File: config.mk
export PLATFORM = asap7
export DESIGN_NAME = adventure_ctrl
export DESIGN_NICKNAME = d
export VERILOG_FILES = /design/src/rtl/adventure_ctrl.sv
export SDC_FILE = /design/constraint.sdc
export NUM_CORES = 1
export LEC_CHECK = 0
export ABC_AREA = 1
export BUFFER_PORTS_ARGS = -buffer_cell BUFx4_ASAP7_75t_R
export CAP_MARGIN = 20
export CORE_MARGIN = 1
export CORE_UTILIZATION = 60
export CORNER = BC
export CTS_CLUSTER_DIAMETER = 15
export DETAILED_ROUTE_END_ITERATION = 12
export GPL_ROUTABILITY_DRIVEN = 0
export PLACE_DENSITY_LB_ADDON = 0.2
export SLEW_MARGIN = 5
export SYNTH_ARGS = -nofsm -noshare
export SYNTH_HDL_FRONTEND = slang
export SYNTH_SLANG_ARGS = --single-unit
File: constraint.sdc
# times in ps, capacitances in fF
create_clock -name clk -period 300 [get_ports clk]
set_input_delay 60 -clock clk [delete_from_list [all_inputs] [get_ports clk]]
set_output_delay 60 -clock clk [all_outputs]
set_load 5 [all_outputs]
File: src/rtl/adventure_ctrl.sv
// Text-adventure game controller: turns edge-detected direction presses into
// room moves, resolves the dragon encounter and enforces the move budget.
module adventure_ctrl #(
    parameter int unsigned MAX_MOVES = 20
) (
    input  logic       clk,
    input  logic       reset,
    input  logic       north,
    input  logic       south,
    input  logic       east,
    input  logic       west,
    input  logic       has_sword,
    output logic [2:0] curr_room,
    output logic       win,
    output logic       dead,
    output logic [7:0] moves
);

    typedef enum logic [2:0] {
        CAVE      = 3'b000,
        TUNNEL    = 3'b001,
        RIVER     = 3'b010,
        STASH     = 3'b011,
        DEN       = 3'b100,
        VICTORY   = 3'b101,
        GRAVEYARD = 3'b110,
        UNUSED    = 3'b111
    } room_t;

    localparam logic [3:0] P_N = 4'b1000;
    localparam logic [3:0] P_S = 4'b0100;
    localparam logic [3:0] P_E = 4'b0010;
    localparam logic [3:0] P_W = 4'b0001;

    room_t      room;
    room_t      room_nxt;
    logic [3:0] dirs;
    logic [3:0] prev;
    logic [3:0] press;
    logic       single;
    logic       at_limit;
    logic       accept;

    assign dirs      = {north, south, east, west};
    assign press     = dirs & ~prev;
    assign single    = $onehot(press);
    assign at_limit  = (moves == 8'(MAX_MOVES));
    assign curr_room = room;

    always_comb begin
        room_nxt = room;
        accept   = 1'b0;
        case (room)
            CAVE, TUNNEL, RIVER, STASH: begin
                // The budget check wins over any request in the same cycle.
                if (at_limit) begin
                    room_nxt = GRAVEYARD;
                end else if (single) begin
                    case (room)
                        CAVE: begin
                            if (press == P_E) begin room_nxt = TUNNEL; accept = 1'b1; end
                        end
                        TUNNEL: begin
                            if (press == P_S) begin room_nxt = RIVER; accept = 1'b1; end
                            if (press == P_W) begin room_nxt = CAVE;  accept = 1'b1; end
                        end
                        RIVER: begin
                            if (press == P_N) begin room_nxt = TUNNEL; accept = 1'b1; end
                            if (press == P_W) begin room_nxt = STASH;  accept = 1'b1; end
                            if (press == P_E) begin room_nxt = DEN;    accept = 1'b1; end
                        end
                        default: begin
                            if (press == P_E) begin room_nxt = RIVER; accept = 1'b1; end
                        end
                    endcase
                end
            end
            DEN:                room_nxt = has_sword ? VICTORY : GRAVEYARD;
            VICTORY, GRAVEYARD: room_nxt = room;
            default:            room_nxt = CAVE;
        endcase
    end

    always_ff @(posedge clk) begin
        if (reset) begin
            room  <= CAVE;
            moves <= '0;
            prev  <= '1;
            win   <= 1'b0;
            dead  <= 1'b0;
        end else begin
            room <= room_nxt;
            prev <= dirs;
            if (accept && (moves < 8'(MAX_MOVES)))
                moves <= moves + 8'd1;
            win  <= (room_nxt == VICTORY);
            dead <= (room_nxt == GRAVEYARD);
        end
    end

endmodule

File: asap7_excerpts/config.mk
# From asap7/config.mk (excerpt)
# A value set with ?= is a default, which the design's own settings replace.
export DONT_USE_CELLS          = *x1p*_ASAP7* *xp*_ASAP7*
export DONT_USE_CELLS          += SDF* ICG*
export IO_PLACER_H             ?= M4
export IO_PLACER_V             ?= M5
export MIN_ROUTING_LAYER       ?= M2
export MIN_CLK_ROUTING_LAYER   ?= M4
export MAX_ROUTING_LAYER       ?= M7
File: asap7_excerpts/tech.lef
# From asap7/lef/asap7_tech_1x_201209.lef (excerpt)
LAYER M2
  TYPE ROUTING ;
  DIRECTION HORIZONTAL ;
  WIDTH 0.018 ;
  PITCH 0.045 0.036 ;
END M2
LAYER M3
  TYPE ROUTING ;
  DIRECTION VERTICAL ;
  PITCH 0.036 ;
  WIDTH 0.018 ;
END M3
LAYER M4
  TYPE ROUTING ;
  DIRECTION HORIZONTAL ;
  PITCH 0.048 ;
  WIDTH 0.024 ;
END M4
LAYER M5
  TYPE ROUTING ;
  DIRECTION VERTICAL ;
  PITCH 0.048 ;
  WIDTH 0.024 ;
END M5
LAYER M6
  TYPE ROUTING ;
  DIRECTION HORIZONTAL ;
  PITCH 0.064 ;
  WIDTH 0.032 ;
END M6
LAYER M7
  TYPE ROUTING ;
  DIRECTION VERTICAL ;
  PITCH 0.064 ;
  WIDTH 0.032 ;
  TYPE ROUTING ;
  DIRECTION VERTICAL ;
END M7
# From asap7/lef/asap7sc7p5t_28_R_1x_220121a.lef (excerpt)
SITE asap7sc7p5t
  CLASS CORE ;
  SIZE 0.054 BY 0.270 ;
END asap7sc7p5t
File: asap7_excerpts/setRC.tcl
# From asap7/setRC.tcl (excerpt)
# Resistance in kohm and capacitance in fF, per um of wire. Final timing uses extracted values instead.
set_layer_rc -layer M2 -resistance 4.62311E-02 -capacitance 1.84542E-01
set_layer_rc -layer M3 -resistance 3.63251E-02 -capacitance 1.53955E-01
set_layer_rc -layer M4 -resistance 2.03083E-02 -capacitance 1.89434E-01
set_layer_rc -layer M5 -resistance 1.93005E-02 -capacitance 1.71593E-01
set_layer_rc -layer M6 -resistance 1.18619E-02 -capacitance 1.76146E-01
set_layer_rc -layer M7 -resistance 1.25311E-02 -capacitance 1.47030E-01
set_wire_rc -signal -resistance 3.23151E-02 -capacitance 1.73323E-01
set_wire_rc -clock -resistance 5.13971E-02 -capacitance 1.44549E-01
File: asap7_excerpts/cells.lib
/* Excerpt of the cell library that the flow read, with its values unchanged. It holds, for a
   selection of cell families, the type with the most total area after synthesis. Some cells of the
   worst setup path after synthesis are included. Delay tables are given for some arcs of that path.
   All files have the units and conditions of the first. Other cells, attributes and tables are
   omitted. */
/* asap7/lib/NLDM/asap7sc7p5t_OA_RVT_FF_nldm_211120.lib.gz */
library (asap7sc7p5t_OA_RVT_FF_nldm_211120) {
  delay_model : table_lookup;
  capacitive_load_unit (1,ff);
  leakage_power_unit : "1pW";
  time_unit : "1ps";
  voltage_unit : "1V";
  input_threshold_pct_fall : 50;
  input_threshold_pct_rise : 50;
  nom_temperature : 0;
  nom_voltage : 0.77;
  output_threshold_pct_fall : 50;
  output_threshold_pct_rise : 50;
  slew_lower_threshold_pct_fall : 10;
  slew_lower_threshold_pct_rise : 10;
  slew_upper_threshold_pct_fall : 90;
  slew_upper_threshold_pct_rise : 90;
  operating_conditions (PVT_0P77V_0C) {
    process : 1;
    temperature : 0;
    voltage : 0.77;
  }
  lu_table_template (delay_template_7x7_x1) {
    variable_1 : input_net_transition;
    variable_2 : total_output_net_capacitance;
  }
  cell (OAI21x1_ASAP7_75t_R) {
    area : 0.11664;
    pin (Y) {
      direction : output;
      function : "(!A1 * !A2) + (!B)";
      timing () {
        related_pin : "A2";
        timing_sense : negative_unate;
        timing_type : combinational;
        cell_rise (delay_template_7x7_x1) {
          index_1 ("5, 10, 20, 40, 80, 160, 320");
          index_2 ("0.72, 1.44, 2.88, 5.76, 11.52, 23.04, 46.08");
          values ( \
            "7.62249, 9.5004, 13.1941, 20.5259, 35.1274, 64.3086, 122.646", \
            "8.79694, 10.7015, 14.4116, 21.754, 36.3768, 65.5727, 123.861", \
            "10.6223, 12.7978, 16.8088, 24.1873, 38.8103, 68.0325, 126.366", \
            "13.2696, 15.9262, 20.5735, 28.794, 43.4584, 72.717, 131.206", \
            "17.2274, 20.5181, 26.2519, 36.0986, 52.9224, 82.4706, 140.835", \
            "23.354, 27.4966, 34.5892, 46.7621, 66.4664, 100.974, 160.968", \
            "32.9131, 38.2257, 47.4283, 62.7154, 87.3468, 128.026, 197.173" \
          );
        }
      }
    }
    pin (A1) {
      direction : input;
      capacitance : 1.23921;
    }
    pin (A2) {
      direction : input;
      capacitance : 1.07892;
    }
    pin (B) {
      direction : input;
      capacitance : 1.37889;
    }
  }
}
/* asap7/lib/NLDM/asap7sc7p5t_SIMPLE_RVT_FF_nldm_211120.lib.gz */
library (asap7sc7p5t_SIMPLE_RVT_FF_nldm_250407) {
  lu_table_template (delay_template_7x7) {
    variable_1 : input_net_transition;
    variable_2 : total_output_net_capacitance;
  }
  cell (NAND2x1_ASAP7_75t_R) {
    area : 0.08748;
    cell_leakage_power : 73.0228;
    leakage_power () {
      value : 73.0228;
    }
    pin (Y) {
      direction : output;
      function : "(!A) + (!B)";
    }
    pin (A) {
      direction : input;
      capacitance : 1.07898;
    }
    pin (B) {
      direction : input;
      capacitance : 1.08055;
    }
  }
  cell (NOR2x1_ASAP7_75t_R) {
    area : 0.08748;
    cell_leakage_power : 45.8729;
    leakage_power () {
      value : 45.8729;
    }
    pin (Y) {
      direction : output;
      function : "(!A * !B)";
      timing () {
        related_pin : "B";
        timing_sense : negative_unate;
        timing_type : combinational;
        cell_fall (delay_template_7x7) {
          index_1 ("5, 10, 20, 40, 80, 160, 320");
          index_2 ("0.72, 1.44, 2.88, 5.76, 11.52, 23.04, 46.08");
          values ( \
            "5.76459, 7.58798, 11.061, 17.8188, 31.1867, 57.8425, 111.108", \
            "7.09374, 9.07232, 12.5792, 19.3799, 32.7821, 59.4597, 112.744", \
            "8.81029, 11.4265, 15.6103, 22.5113, 35.9617, 62.696, 115.993", \
            "11.1162, 14.5169, 20.0074, 28.5541, 42.3803, 69.1332, 122.453", \
            "14.1667, 18.6409, 25.8586, 37.1815, 54.4579, 82.1005, 135.469", \
            "18.2503, 24.149, 33.5791, 48.4299, 71.3225, 106.142, 161.47", \
            "23.5388, 31.4111, 43.8414, 63.4648, 93.5587, 139.744, 209.659" \
          );
        }
      }
    }
    pin (A) {
      direction : input;
      capacitance : 1.08944;
    }
    pin (B) {
      direction : input;
      capacitance : 1.10419;
    }
  }
}
/* asap7/lib/NLDM/asap7sc7p5t_SEQ_RVT_FF_nldm_220123.lib */
library (asap7sc7p5t_SEQ_RVT_FF_nldm_220123) {
  cell (DFFHQNx1_ASAP7_75t_R) {
    area : 0.2916;
    leakage_power () {
      value : 150.698;
    }
    pin (QN) {
      direction : output;
      function : "IQN";
    }
    pin (CLK) {
      direction : input;
      capacitance : 0.52201;
    }
    pin (D) {
      direction : input;
      capacitance : 0.62135;
    }
    ff (IQN,IQNN) {
      clocked_on : "CLK";
      next_state : "!D";
    }
  }
}
## After elaboration in Yosys (flattened, before gate mapping)

Index checks and enable logic that the tools add are counted.

| word-level totals | value |
|---|---|
| bits of input ports | 7 |
| memory bits (read-only) | 0 |
| memories kept | 0 |
| latch bits | 0 |
| register bits after elaboration | 17 |
| bits in writable memories | 0 |

| cells by class | value |
|---|---|
| bitwise gates (word level) | 2 |
| add/subtract/negate cells | 4 |
| reductions and logical operators | 4 |
| equal/unequal tests | 14 |
| shifts and indexed selects | 0 |
| mux-type cells | 22 |
| $mul | 0 |
| magnitude comparators | 1 |
| div/mod/pow operators | 0 |

Operator list:

| operator | count |
|---|---|
| 3-bit two-way mux | 9 |
| 3-bit case mux with 3 select lines | 2 |
| 3-bit == test, second input constant | 5 |
| 1-bit two-way mux | 9 |
| 8-bit by 1-bit adder with 8-bit output, second input constant | 1 |
| 8-bit by 5-bit == test with 1-bit output, second input constant | 1 |
| 8-bit by 5-bit < comparator with 1-bit output, second input constant | 1 |
| 3-bit by 1-bit == test with 1-bit output, second input constant | 2 |
| 3-bit by 2-bit == test with 1-bit output, second input constant | 2 |
| 1-bit by 1-bit adder with 2-bit output | 2 |
| 4-bit AND | 1 |
| 4-bit by 1-bit == test with 1-bit output, second input constant | 1 |
| 4-bit by 2-bit == test with 1-bit output, second input constant | 1 |
| 4-bit by 3-bit == test with 1-bit output, second input constant | 1 |
| 4-bit == test, second input constant | 1 |
| 4-bit inverter | 1 |
| 4-bit OR reduction | 1 |
| 2-bit by 2-bit adder with 3-bit output | 1 |
| 3-bit zero test | 1 |
| 2-bit two-way mux | 1 |
| 1-bit case mux with 2 select lines | 1 |
| 2-bit OR reduction | 1 |
| 1-bit logical AND | 1 |

## Depth between registers and ports, before layout

| depth | value |
|---|---|
| word-level depth | 11 |
| mapped depth | 8 |
| mapped depth without buffers | 8 |

## Worst setup path before layout

OpenSTA, ideal clock, no wires.

| timing | value |
|---|---|
| path kind | input to register |
| start point | input east |
| end point | register moves[1] |
| path slack | 124.6 ps |
| stages | 8 |
| arrival time | 160.0 ps |
| path through | NAND2x1 > NAND2x2 > NOR2x2 > INVx2 > AOI21x1 > OAI21x1 > NOR2x1 > NOR2x1 |

| on the way | value |
|---|---|
| longest elaborated chain between the ends | 10 |
| elaborated cells between the ends (all ways) | 19 |

Ends and longest elaborated chain:

| item | RTL line | source |
|---|---|---|
| from (decl) | 10 | `input logic east,` |
| 4-bit AND (*) | 45 | `assign press = dirs & ~prev;` |
| 4-bit == test | 68 | `if (press == P_N) begin room_nxt = TUNNEL; accept = 1'b1; end` |
| 1-bit two-way mux | 68 |  |
| 1-bit two-way mux | 69 | `if (press == P_W) begin room_nxt = STASH; accept = 1'b1; end` |
| 1-bit two-way mux | 70 | `if (press == P_E) begin room_nxt = DEN; accept = 1'b1; end` |
| 1-bit case mux with 2 select lines | 59 | `case (room)` |
| 1-bit two-way mux (*) | 58 | `end else if (single) begin` |
| 1-bit two-way mux (*) | 56 | `if (at_limit) begin` |
| 1-bit two-way mux (*) | 53 | `case (room)` |
| 1-bit logical AND (*) | 94 | `if (accept && (moves < 8'(MAX_MOVES)))` |
| to (signal assigned) | 95 | `moves <= moves + 8'd1;` |
| to (decl) | 16 | `output logic [7:0] moves` |

Mark *: on every way between the ends. The rest lies on a longest branch, timed or not.
A chain may end at the register's enable or synchronous reset.

## Worst setup path after layout

| timing | value |
|---|---|
| start point | register room[1], in the netlist curr_room[1] |
| end point | output curr_room[1] |

RTL lines:

| item | RTL line | source |
|---|---|---|
| from (decl) | 35 | `room_t room;` |
| from (signal assigned) | 92 | `room <= room_nxt;` |
| to (decl) | 13 | `output logic [2:0] curr_room,` |

No word-level cell between the ends.

## The excerpt's cells in the synthesized netlist

Cells by type:

| cell type | count | area (um2) |
|---|---|---|
| DFFHQNx1 | 17 | 4.957 |
| NAND2x1 | 26 | 2.274 |
| NOR2x1 | 19 | 1.662 |
| OAI21x1 | 9 | 1.050 |
| types not in the excerpt (22) | 70 | 6.838 |
| all cells | 141 | 16.782 |

## Worst setup path after synthesis, arc by arc

OpenSTA, ideal clock, no wires.

| start of the path | value |
|---|---|
| path kind | input to register |
| input arrival | 60.0 ps |

Arcs:

| cell type | timing arc | transitions | input transition (ps) | fanout | load capacitance (fF) | cell delay (ps) |
|---|---|---|---|---|---|---|
| NAND2x1 | B->Y | rise->fall | 0.0 | 3 | 4.17 | 10.7 |
| NAND2x2 | A->Y | fall->rise | 22.3 | 3 | 3.78 | 16.5 |
| NOR2x2 | A->Y | rise->fall | 19.4 | 3 | 3.73 | 14.0 |
| INVx2 | A->Y | fall->rise | 16.1 | 2 | 1.84 | 8.2 |
| AOI21x1 | A1->Y | rise->fall | 9.7 | 1 | 1.08 | 8.4 |
| OAI21x1 | A2->Y | fall->rise | 11.3 | 5 | 5.42 | 21.2 |
| NOR2x1 | B->Y | rise->fall | 37.5 | 1 | 1.09 | 12.5 |
| NOR2x1 | A->Y | fall->rise | 14.2 | 1 | 0.62 | 8.5 |

| at the end point | value |
|---|---|
| arrival time | 160.0 ps |
| data required time | 284.6 ps |
| path slack | 124.6 ps |

==> results_dict.tcl <==
set metrics [dict create \
    status "finished clean" \
    num_antenna_cells 0 \
    rows 19 \
    multi_input_area_sq_um 10.37 \
    min_period_ps 196.9 \
    start_util 0.6245 \
    grt.overflow.total 0 \
    crit_path_max_incr_delay_ps 67 \
    crit_required_ps 240 \
    postLayoutCoreUtil 0.7406 \
    path_buf_inv 2 \
    netlist_instances 141 \
    core_sq_um 26.87 \
    yosysMostFrequentCell "NAND2x1" \
    cp.arrival_ps 137 \
    numCtsBuffers 3 \
    slew_viol_final 0 \
    yosysUniqueCellTypes 26 \
    synth_top_area_share 0.2954 \
    crit_type "flop to output pin" \
    crit_chain "INVx5 > BUFx4" \
    wl_m3_um 130 \
    num_io_pins 20 \
    fin_nets 170 \
    clock_path_buffers 2 \
    crit_path_end_kind "output pin" \
    maxCapViolCount 0 \
    drive_gt1_frac 0.3210 \
    num-fill-cells 164 \
    clk_pin_slew_ps 22 \
    grtUsageTotal 0.06577 \
    wl_per_cell_um 1.200 \
    synth_top_cell_by_area "DFFHQNx1" \
    regArea_sq_um 4.957 \
    viasPerCell 5.395 \
    port_buffers 19 \
    cts_max_level 1 \
    cts_tree "built" \
    crit_family "flip-flops" \
    setup_viol 0 \
    ys_seq_elements 17 \
    ys_top_cells_by_count "NAND2x1, NOR2x1, DFFHQNx1, INVx1, AOI21x1" \
    cts_resized 0 \
    wl_m4_um 13 \
    worst_pin_slew_ps 68.66 \
    critPathMaxFanout 6 \
    cts_hold_buf 0 \
    fp.dieArea_sq_um 53.11 \
    ir_drop_uv 4624 \
    fin_skew_ps 2.378 \
    routed-via-count 1079 \
    syn-cell-area_sq_um 16.78 \
    cts.sinks 17 \
    p_leak_nw 12.93 \
    syn_nets 148 \
    ant_nets 0 \
    grt_pass1_vias 1156 \
    hold_violations 0 \
    grt_pass1_wl_um 442 \
    wl_um 240 \
    clk_latency_ps 33 \
    start_kind "flop" \
    slew_headroom 0.7854 \
    rsz0062_at_grt "false" \
    postCtsSetupRepairBufs 0 \
    hold_class "flop to flop" \
    finalCritPeriodShare 0.6562 \
    syn_area_per_cell_sq_um 0.1190 \
    yosys-top-cells-area "DFFHQNx1, NAND2x1, NOR2x1, AOI21x1, OAI21x1" \
    critPathSlowestCell "DFFHQNx1" \
    m2_length_um 88 \
    drc 0 \
    grt_max_degree 15 \
    drtPass1Iterations 2 \
    die_w_um 7.288 \
    synth_seq_area_share 0.2954 \
    max_freq_mhz 5079 \
    ys.flop_type "DFFHQNx1" \
    cts_root_buffer "BUFx2" \
    dpl.hpwl_um 211.5 \
    tns_ps 0 \
    ys_warn_count 1 \
    synthArstFlopShare 0 \
    cellPowerDensity_nw_per_um2 9674 \
    drt_iter0_markers 33 \
    fp.dieH_um 7.288 \
    syn2layout_area_growth_pct 18.59 \
]
kinds of logic (layout without fill, tap and decap cells):
logic type,after synthesis,in the layout,synth area share
xor+xnor,3,3,0.02867
buf+inv,26,47,0.08688
simple gates,68,68,0.3944
flops,17,17,0.2954
compound gates,27,27,0.1946
worst reg2reg max path: stages (launching register included):
cell,delay [ps]
DFFHQNx1,65
NAND2x2,24
NOR2x2,16
AOI21x1,15
AOI21x1,9
OAI21x1,23
NAND2x1,12
AOI21x1,10
layout make-up:
type / count / area share
tap: 38 / 0.05568
inverter: 24 / 0.06227
sequential: 17 / 0.2491
multi-input combinational: 98 / 0.5209
clock buffer: 4 / 0.01465
timing repair buffer: 19 / 0.09744
cells in the final DEF (no fill, tap or decap):
cell	netlist	layout
INVx3	1	1
NOR2x1	19	19
INVx2	4	4
OA21x2	2	2
AND3x4	1	1
BUFx2	1	4
NAND2x2	5	5
OR2x2	4	4
NOR3x1	1	1
AOI22x1	2	2
OR3x1	1	1
BUFx4	0	19
AND2x2	5	5
NAND2x1	26	26
AOI21x1	11	11
INVx5	1	1
AND3x1	3	3
AOI211x1	2	2
INVx4	1	1
OAI21x1	9	9
DFFHQNx1	17	17
NAND3x1	1	1
AO21x1	1	1
NOR2x2	2	2
INVx1	17	17
XOR2x2	3	3
power breakdown:
| group | switching [mW] | total, mW | internal [mW] |
|---|---|---|---|
| Sequential | 0.00540 | 0.0952 | 0.0898 |
| Combinational | 0.0325 | 0.0527 | 0.0202 |
| Clock | 0.0268 | 0.0446 | 0.0178 |
| Total | 0.0647 | 0.193 | 0.128 |
metal layers:
metal  vias to the layer above  GRT usage  part of all wire
M1                         476          -                 -
M6                           0          0                 0
M2                         553     0.1296              0.37
M7                           -          0                 0
M4                          15    0.02437             0.054
M5                           0    0.02159             0.029
M3                          35     0.1436              0.54
state kept, by name, summed over array words and instances (netlist names):
signal / flops
prev: 4
curr_room: 3
dead: 1
moves: 8
win: 1
final timing paths:
kind / end / cells after the start / slack, ps / startpoint
setup / recovery: curr_room[1] / 2 / 103 / curr_room[1]$_SDFF_PP0_
hold / removal: moves[5]$_SDFFE_PP0P_ / 1 / 41 / moves[5]$_SDFFE_PP0P_
setup reg to reg: moves[4]$_SDFFE_PP0P_ / 7 / 117 / curr_room[1]$_SDFF_PP0_
hold reg to reg: moves[5]$_SDFFE_PP0P_ / 1 / 41 / moves[5]$_SDFFE_PP0P_
metrics by stage:
step / instances / power (mW) / hold WS (ps) / area, sq um / setup slack, ps
after floorplan: 141 / 0.1400 / 38.51 / 16.78 / 124.6
after global placement: 196 / 0.1509 / 39.47 / 19.61 / 101.2
after detailed placement: 196 / 0.1518 / 39.99 / 19.61 / 97.78
after CTS: 200 / 0.1934 / 40.85 / 19.90 / 102.9
after global routing: 200 / 0.1983 / 41.67 / 19.90 / 98.68
final: 200 / 0.1925 / 40.77 / 19.90 / 103.1
(Power assumes the default switching activity.)
